## src/rtl/multiplexer_n_to_1_registered_if.sv

```systemverilog
// Handshake bundle for the registered N-to-1 selector: per-channel requests in,
// one registered word out.
interface multiplexer_n_to_1_registered_if #(
    parameter int unsigned N     = 4,
    parameter int unsigned WIDTH = 16
);
    localparam int unsigned SELW = (N > 1) ? $clog2(N) : 1;

    logic                   mode;
    logic [SELW-1:0]        sel;
    logic [N-1:0]           in_valid;
    logic [N*WIDTH-1:0]     in_data;
    logic [N-1:0]           in_ready;
    logic                   out_valid;
    logic [WIDTH-1:0]       out_data;
    logic [SELW-1:0]        out_sel;
    logic                   out_ready;

    modport master (
        output mode, sel, in_valid, in_data, out_ready,
        input  in_ready, out_valid, out_data, out_sel
    );

    modport slave (
        input  mode, sel, in_valid, in_data, out_ready,
        output in_ready, out_valid, out_data, out_sel
    );
endinterface

```

## src/rtl/multiplexer_n_to_1_registered.sv

```systemverilog
// N-to-1 WIDTH-bit selector with one registered output stage; fixed-select or
// round-robin grant, valid/ready on every channel, full throughput.
module multiplexer_n_to_1_registered #(
    parameter int unsigned N     = 4,
    parameter int unsigned WIDTH = 16
) (
    input  logic                           clk,
    input  logic                           rst,
    multiplexer_n_to_1_registered_if.slave bus
);
    localparam int unsigned     SELW = (N > 1) ? $clog2(N) : 1;
    localparam logic [SELW-1:0] LAST = SELW'(N - 1);

    logic                   out_valid_q;
    logic [WIDTH-1:0]       out_data_q;
    logic [SELW-1:0]        out_sel_q;
    logic [SELW-1:0]        rr_ptr;

    logic                   load;
    logic                   gnt_v;
    logic [SELW-1:0]        gnt;
    logic [SELW-1:0]        rr_next;
    logic [WIDTH-1:0]       gnt_data;
    logic [N-1:0]           ready;
    int unsigned            idx;

    assign load = !out_valid_q || bus.out_ready;

    // Grant: explicit select, or first requester at/after rr_ptr (scanned in
    // reverse so the nearest offset is the last and winning assignment).
    always_comb begin
        gnt   = '0;
        gnt_v = 1'b0;
        idx   = 0;
        if (!bus.mode) begin
            gnt = bus.sel;
            if (32'(bus.sel) < N) begin
                gnt_v = bus.in_valid[bus.sel];
            end
        end else begin
            gnt_v = |bus.in_valid;
            for (int k = int'(N) - 1; k >= 0; k--) begin
                idx = 32'(rr_ptr) + 32'(k);
                if (idx >= N) begin
                    idx = idx - N;
                end
                if (bus.in_valid[SELW'(idx)]) begin
                    gnt = SELW'(idx);
                end
            end
        end
    end

    // Data steering and per-channel accept.
    always_comb begin
        gnt_data = '0;
        ready    = '0;
        for (int i = 0; i < int'(N); i++) begin
            if (gnt == SELW'(i)) begin
                gnt_data = bus.in_data[i*WIDTH +: WIDTH];
                ready[i] = !rst && load && gnt_v;
            end
        end
    end

    // Explicit wrap so non-power-of-2 N never relies on SELW overflow.
    assign rr_next = (gnt == LAST) ? '0 : gnt + SELW'(1);

    always_ff @(posedge clk or posedge rst) begin
        if (rst) begin
            out_valid_q <= 1'b0;
            out_data_q  <= '0;
            out_sel_q   <= '0;
            rr_ptr      <= '0;
        end else if (load) begin
            if (gnt_v) begin
                out_valid_q <= 1'b1;
                out_data_q  <= gnt_data;
                out_sel_q   <= gnt;
                if (bus.mode) begin
                    rr_ptr <= rr_next;
                end
            end else begin
                out_valid_q <= 1'b0;
            end
        end
    end

    assign bus.in_ready  = ready;
    assign bus.out_valid = out_valid_q;
    assign bus.out_data  = out_data_q;
    assign bus.out_sel   = out_sel_q;
endmodule
```

## src/flat_wrapper.sv

```systemverilog
// flat-port wrapper written by rule: the top's interface ports become plain ports
module multiplexer_n_to_1_registered_flat 
#(
    parameter int unsigned N     = 4,
    parameter int unsigned WIDTH = 16
)
  (clk, rst, bus_mode, bus_sel, bus_in_valid, bus_in_data, bus_out_ready, bus_in_ready, bus_out_valid, bus_out_data, bus_out_sel);
  multiplexer_n_to_1_registered_if #(.N(N), .WIDTH(WIDTH)) bus_i ();
  input  logic clk;
  input  logic rst;
  input wire logic [$bits(bus_i.mode)-1:0] bus_mode;
  input wire logic [$bits(bus_i.sel)-1:0] bus_sel;
  input wire logic [$bits(bus_i.in_valid)-1:0] bus_in_valid;
  input wire logic [$bits(bus_i.in_data)-1:0] bus_in_data;
  input wire logic [$bits(bus_i.out_ready)-1:0] bus_out_ready;
  output wire logic [$bits(bus_i.in_ready)-1:0] bus_in_ready;
  output wire logic [$bits(bus_i.out_valid)-1:0] bus_out_valid;
  output wire logic [$bits(bus_i.out_data)-1:0] bus_out_data;
  output wire logic [$bits(bus_i.out_sel)-1:0] bus_out_sel;
  assign bus_i.mode = bus_mode;
  assign bus_i.sel = bus_sel;
  assign bus_i.in_valid = bus_in_valid;
  assign bus_i.in_data = bus_in_data;
  assign bus_i.out_ready = bus_out_ready;
  assign bus_in_ready = bus_i.in_ready;
  assign bus_out_valid = bus_i.out_valid;
  assign bus_out_data = bus_i.out_data;
  assign bus_out_sel = bus_i.out_sel;
  multiplexer_n_to_1_registered #(.N(N), .WIDTH(WIDTH)) u_core (.clk(clk), .rst(rst), .bus(bus_i));
endmodule
```

## config.mk

```make
export PLATFORM = ihp-sg13g2
export DESIGN_NAME = multiplexer_n_to_1_registered_flat
export DESIGN_NICKNAME = d
export VERILOG_FILES = /design/src/rtl/multiplexer_n_to_1_registered_if.sv /design/src/rtl/multiplexer_n_to_1_registered.sv /design/src/flat_wrapper.sv
export SDC_FILE = /design/constraint.sdc
export NUM_CORES = 1
export LEC_CHECK = 0
export BUFFER_PORTS_ARGS = -buffer_cell sg13g2_buf_2
export CAP_MARGIN = 20
export CORE_MARGIN = 20
export CORE_UTILIZATION = 43
export DETAILED_ROUTE_END_ITERATION = 8
export MAX_ROUTING_LAYER = Metal4
export PLACE_DENSITY = 0.78
export REMOVE_ABC_BUFFERS = 1
export SYNTH_ARGS = -nofsm -noshare
export SYNTH_HDL_FRONTEND = slang
export SYNTH_SLANG_ARGS = --single-unit
export TNS_END_PERCENT = 5
```

## constraint.sdc

```tcl
create_clock -name clk -period 1.6 [get_ports clk]
set_clock_uncertainty 0.2 [all_clocks]
set_input_delay 0.24 -clock clk [delete_from_list [all_inputs] [get_ports clk]]
set_output_delay 0.24 -clock clk [all_outputs]
set_load 0.01 [all_outputs]
```

==> results of run 1 <==
metrics by stage:
stage	util (%)	total power, W	setup slack, ps	std cells
after CTS	66.1	0.00199	2.34	220
after floorplan	-	0.00142	-949	94
after global placement	63.0	0.00169	25.6	203
after global routing	67.2	0.00209	-92.2	220
final	67.2	0.00200	-6.92	220
after detailed placement	63.0	0.00172	-31.3	203
cell usage after synthesis (3+ instances only):
cell,count
buf_2,3
buf_4,3
dfrbpq_1,21
inv_1,4
mux2_1,17
mux4_1,17
nand2_1,4
nand2b_1,6
o21ai_1,4
tightest hold or removal path, stage by stage:
cell	delay, ps
buf_2	50
nand2b_1	90
nand2_1	60
routing by layer:
layer | GRT usage (%) | share of wire (%) | vias to the layer above
Metal1 | - | - | 665
Metal2 | 16.9 | 51 | 574
Metal3 | 12.8 | 49 | 7
Metal4 | 0 | 0.17 | 0
Metal5 | - | 0 | -
layout make-up:
class                      instances  area [um^2]
fill                             274         1790
clock inverter                     3         16.3
sequential                        21         1030
timing repair buffer             118         1180
inverter                           4         23.6
multi-input combinational         69         1330
clock buffer                       5         72.6
power by group through the flow:
stage               clock [W]  sequential (W)  combinational (W)
finish               0.000246         0.00101           0.000746
global placement            0         0.00101           0.000685
floorplan                   0         0.00103           0.000386
CTS                  0.000254         0.00101           0.000728
global route         0.000275         0.00102           0.000790
detailed placement          0         0.00101           0.000707
flip-flops by register name (all words and copies together), names as in the netlist:
register              count
u_core.bus.out_data      16
u_core.bus.out_valid      1
u_core.rr_ptr             2
u_core.bus.out_sel        2
final timing paths:
kind / from / endpoint / slack (ps) / depth (start not counted)
worst min register to register: u_core.bus.out_sel[1]$_DFFE_PP0P_ / u_core.bus.out_sel[1]$_DFFE_PP0P_ / 100 / 2
min in group asynchronous: rst / u_core.bus.out_data[13]$_DFFE_PP0P_ / 230 / 2
worst max-delay path: u_core.rr_ptr[0]$_DFFE_PP0P_ / bus_in_ready[3] / -7 / 7
max in group asynchronous: rst / u_core.bus.out_sel[0]$_DFFE_PP0P_ / 670 / 3
worst max register to register: u_core.rr_ptr[0]$_DFFE_PP0P_ / u_core.bus.out_data[13]$_DFFE_PP0P_ / 20 / 9
worst min-delay path: bus_out_ready / u_core.bus.out_valid$_DFFE_PP0P_ / 90 / 3
logic make-up after synthesis:
logic type	after synthesis
muxes	34
and+or+nand+nor	27
DFF	21
buffers and inverters	13
AOI/OAI and AO/OA	7
xor gates and xnor gates	1
timing repair:
| action | CTS | global route |
|---|---|---|
| pin swaps | 3 | 2 |
| endpoints found under the setup margin | 4 | 12 |
| setup buffers | 9 | 0 |
| gates resized for setup | 3 | 8 |
==> run metrics, run 1 <==
Peak VDD IR=4.89 mV; XOR/XNOR Fraction of Synth Area=0.578%; vias in the first global route=~1400; slowest CP cell=dfrbpq_2; crit-path max FO=4; Compound-Gate Fraction of Synth Area=2.75%; htree depth=2; Max Clk Rate=between 600 and 700 MHz; # hold bufs at CTS=0; starting density of the core=a little under half; Total Routing Usage GR=about a tenth; CTS Buf Count=5; WP data arrival=~1200 ps; max-slew violations=0; internal power=0.00153 W; failing checks=setup timing; nets@finish=approximately 290; Flop pwr share=about half; Worst-Skew Late Latency=190 ps; endpoint type of the worst setup path=output pin; Tightest Pin Transition=224 ps; wl on Metal2=around 3.7 mm; largest net degree at the start of global routing=9; Slew headroom=91.1%; most frequent cells in the layout=buf_2 (98), dfrbpq_1 (19), mux4_1 (17), mux2_1 (17), buf_1 (11); type of origin of the critical path=register; Switch Pwr=~0.00047 W; post-synthesis instance area=0.00251 mm^2; simple-gate area share of the yosys netlist=between 10% and 20%; syn_area_per_cell=24.4 um^2; DP Area=about 0.0034 mm^2; sequential element share of the synthesized area=between 40% and 50%; DRT Wirelength=7.27 mm; P&R area growth vs syn=45.7%; root buffer selected by CTS=buf_4; CP delay by family, top=buffers and inverters; number of antenna violations at the first check in global routing=0; Final ANT Viol Nets=0; routed vias/inst=~5.7; Routed Metal3 length=3.54 mm; Pleak=roughly 140 nW; share of cells above drive strength 1=around 54%; DRT Pass-1 Iters=4; drt drc=0; CTS tree=done; Gate power share=a little under two fifths; I/O pin total=97; first-pass GRT wire length=between 10 and 15 mm; largest area contributor in the netlist=dfrbpq_1; dominant cells by area after synthesis=dfrbpq_1 (41%), mux4_1 (26%), mux2_1 (12%), nand2b_1 (2.2%), buf_8 (1.9%); power per cell area=around 550 mW/mm^2; smallest hold slack=86.5 ps; Reg clk slew, reported paths=~40 ps; synthesized flop and latch total=21; Clk pwr share=between 10% and 20%; CTS max path bufs=2; RSZ-0062 raised after global routing=yes; most common cell after layout, fill and taps aside=buf_2; CP Cell Sequence=nand2b_2 -> a21oi_2 -> a221oi_1 -> buf_4 -> buf_1 -> and3_1 -> buf_2; Die ar.=approximately 0.014 mm^2; Metal4 WL post-DR=roughly 12 um; Final Setup Violations=2; Yosys top cell area share=about two fifths; Required @ worst endpoint=1160 ps; Worst Setup Slack, final=-6.92 ps; Final GP Congestion=0.774; Detail Placement HPWL=between 6 and 7 mm; max-fanout violation count=0; total gr overflow=0; period utilisation layout=100%; Primary FF master, synth=dfrbpq_1; Antenna Cells=0; Sw Share=between 20% and 30%; Buffers on Ports=96; DIE HEIGHT=around 120 um; row count=19; setup tns final=-9.45 ps; worst path bufs/invs=3; Mapped Cells=between 100 and 150; Netlist cell types=24; DR WL/cell=33.1 um; main combinational cell family by area after synthesis=multiplexers; floorplan core area=approximately 0.0054 mm^2; Tap Count=0; WS Path Type=register to output pin; vias=1246; # Max-Cap Violations=0; Tmin final=between 1500 and 2000 ps; Final Cell Area=0.00366 mm^2; CTS Sinks=21; Fin. Hold Viols=0; status=complete, but fails checks; CP max stage delay=200 ps; die width=~120 um; multiplexer area fraction after synthesis=a little under two fifths; number of DRC markers in iteration 0=approximately 80; YS warnings=1; min-delay worst type=primary input to register
No activity file was read; power rests on OpenSTA's default activity.
==> inputs of run 2 (changes only) <==
--- a/config.mk
+++ b/config.mk
@@ -7,12 +7,15 @@
 export LEC_CHECK = 0
 export BUFFER_PORTS_ARGS = -buffer_cell sg13g2_buf_2
 export CAP_MARGIN = 20
+export CELL_PAD_IN_SITES_DETAIL_PLACEMENT = 1
+export CELL_PAD_IN_SITES_GLOBAL_PLACEMENT = 1
 export CORE_MARGIN = 20
-export CORE_UTILIZATION = 43
+export CORE_UTILIZATION = 35
 export DETAILED_ROUTE_END_ITERATION = 8
 export MAX_ROUTING_LAYER = Metal4
-export PLACE_DENSITY = 0.78
+export PLACE_DENSITY_LB_ADDON = 0.1
 export REMOVE_ABC_BUFFERS = 1
+export SLEW_MARGIN = 20
 export SYNTH_ARGS = -nofsm -noshare
 export SYNTH_HDL_FRONTEND = slang
 export SYNTH_SLANG_ARGS = --single-unit
==> run 2 against run 1 <==
Against the previous run:
- the flow now finishes without violations
- final cell count is 0.45% lower
- first-iteration DRC count is 46% lower
- flip-flop and latch count is the same
- combinational power shrank 2%
- total power shrank 1.0%
- largest power group unchanged
==> run metrics, run 2 (same netlist as run 1, synthesis figures left out) <==
status=completed; htree depth=2 (unchanged); Required @ worst endpoint=1160 ps (about the same); Fin. Hold Viols=0 (unchanged); root buffer selected by CTS=buf_4; CTS max path bufs=2 (unchanged); Reg clk slew, reported paths=40 ps (about the same); Tmin final=1600 ps (-9.44 ps); Metal4 WL post-DR=17 um (+42%); RSZ-0062 raised after global routing=yes; Total Routing Usage GR=8.52% (-1.7 points); internal power=0.00152 W (-0.49%); max-slew violations=0 (unchanged); total gr overflow=0 (unchanged); row count=21 (+2); period utilisation layout=99.8% (-0.59 points); type of origin of the critical path=register; DRT Pass-1 Iters=4 (unchanged); DIE HEIGHT=125 um (+7.1%); Buffers on Ports=96 (unchanged); Final Setup Violations=0 (-2); Peak VDD IR=3.13 mV (-36%); Detail Placement HPWL=6.02 mm (-2.5%); P&R area growth vs syn=44.4%; Clk pwr share=12.1% (-0.2 points); Final GP Congestion=0.723 (-6.5%); max reg flops=16 (unchanged); wl on Metal2=3.94 mm (+5.9%); WP data arrival=1160 ps (about the same); Tap Count=0 (unchanged); Worst-Skew Late Latency=190 ps (about the same); number of DRC markers in iteration 0=43 (-46%); Final Cell Area=0.00363 mm^2 (-0.89%); vias=1202 (-3.5%); Routed Metal3 length=3.08 mm (-13%); I/O pin total=97 (unchanged); DP Area=0.00340 mm^2 (-0.79%); Tightest Pin Transition=222 ps (-2.34 ps); Sw Share=22.9% (-0.44 points); # hold bufs at CTS=0 (unchanged); smallest hold slack=66.2 ps (-20.4 ps); Switch Pwr=0.000452 W (-2.9%); Flop pwr share=51.0% (+0.7 points); DRT Wirelength=7.03 mm (-3.3%); most common cell after layout, fill and taps aside=buf_2; number of antenna violations at the first check in global routing=0 (unchanged); setup tns final=0 ps (+9.45 ps); starting density of the core=37.4% (-8.7 points); DR top layer=Metal4; Gate power share=36.9% (-0.5 points); CTS Sinks=21 (unchanged); # Max-Cap Violations=0 (unchanged); Final ANT Viol Nets=0 (unchanged); Pleak=201 nW (+43%); largest net degree at the start of global routing=9 (unchanged); Max Clk Rate=626 MHz (+0.59%); Die ar.=0.0156 mm^2 (+15%); endpoint type of the worst setup path=output pin; most frequent cells in the layout=buf_2 (96), dfrbpq_1 (19), mux4_1 (17), mux2_1 (17), buf_1 (14); CTS tree=done; Antenna Cells=0 (unchanged); die width=125 um (+7.1%); drt drc=0 (unchanged); max-fanout violation count=0 (unchanged); FILL cells=438 (+60%); first-pass GRT wire length=10.3 mm (-1.5%); CTS Buf Count=5 (unchanged); min-delay worst type=primary input to register; vias in the first global route=1389 (-0.14%); Slew headroom=91.2% (+0.093 points); floorplan core area=0.00671 mm^2 (+23%); WS Path Type=register to output pin; DR WL/cell=32.1 um (-2.8%); crit-path max FO=8 (+4); share of cells above drive strength 1=52.1% (-2.0 points); routed vias/inst=5.49 (-3.1%); power per cell area=545 mW/mm^2 (-0.16%); nets@finish=292 (-0.34%)
==> run 2: path summary, 6_finish.rpt <==
path	cells past startpoint	endpoint	slack, ps	start
setup / recovery	7	bus_in_ready[3]	3	u_core.rr_ptr[0]$_DFFE_PP0P_
hold / removal	3	u_core.bus.out_valid$_DFFE_PP0P_	70	bus_out_ready
setup reg to reg	9	u_core.bus.out_data[8]$_DFFE_PP0P_	40	u_core.rr_ptr[0]$_DFFE_PP0P_
hold reg to reg	2	u_core.bus.out_sel[1]$_DFFE_PP0P_	100	u_core.bus.out_sel[1]$_DFFE_PP0P_
max in group asynchronous	3	u_core.bus.out_data[0]$_DFFE_PP0P_	700	rst
min in group asynchronous	2	u_core.bus.out_data[2]$_DFFE_PP0P_	200	rst
==> run 2: metrics by stage <==
stage          cells  power, W  utilization [%]  setup WS, ps
2_1_floorplan     94   0.00142                -          -949
3_3_place_gp     204   0.00169             50.7          39.8
3_5_place_dp     204   0.00171             50.7          6.24
4_1_cts          217   0.00197             53.1         -5.65
5_1_grt          219   0.00207             54.1         -65.8
6_report         219   0.00198             54.1          2.52
==> run 2: layout make-up <==
cell class	instances	area [um^2]	area share [%]
multi-input combinational	69	1320	36.3
timing repair buffer	117	1160	32.1
sequential	21	1030	28.5
clock buffer	5	72.6	2.00
inverter	4	27.2	0.750
clock inverter	3	16.3	0.450
==> run 2: repair_timing <==
item                                    in CTS  in global routing
resized for setup                            4                  7
setup buffers                                5                  2
endpoints found under the setup margin       4                 10
pin swaps                                    3                  4
==> run 2: metal layers <==
layer,vias to the layer above,track usage [%]
Metal1,665,-
Metal2,535,15.4
Metal3,2,9.77
Metal4,0,0
Metal5,-,-
==> run 2: power by group through the flow <==
| stage | Combinational, W | Sequential (W) | Clock, W |
|---|---|---|---|
| detailed placement | 0.000694 | 0.00101 | 0 |
| CTS | 0.000714 | 0.00101 | 0.000246 |
| global placement | 0.000682 | 0.00101 | 0 |
| floorplan | 0.000386 | 0.00103 | 0 |
| finish | 0.000729 | 0.00101 | 0.000240 |
| global route | 0.000777 | 0.00102 | 0.000264 |
==> run 2: critical path: stages, from the launching register on <==
cell and delay (ps):
dfrbpq_2 210, nand2b_1 80, a21oi_1 60, a221oi_1 170
buf_4 170, buf_16 90, and3_1 100, buf_2 80
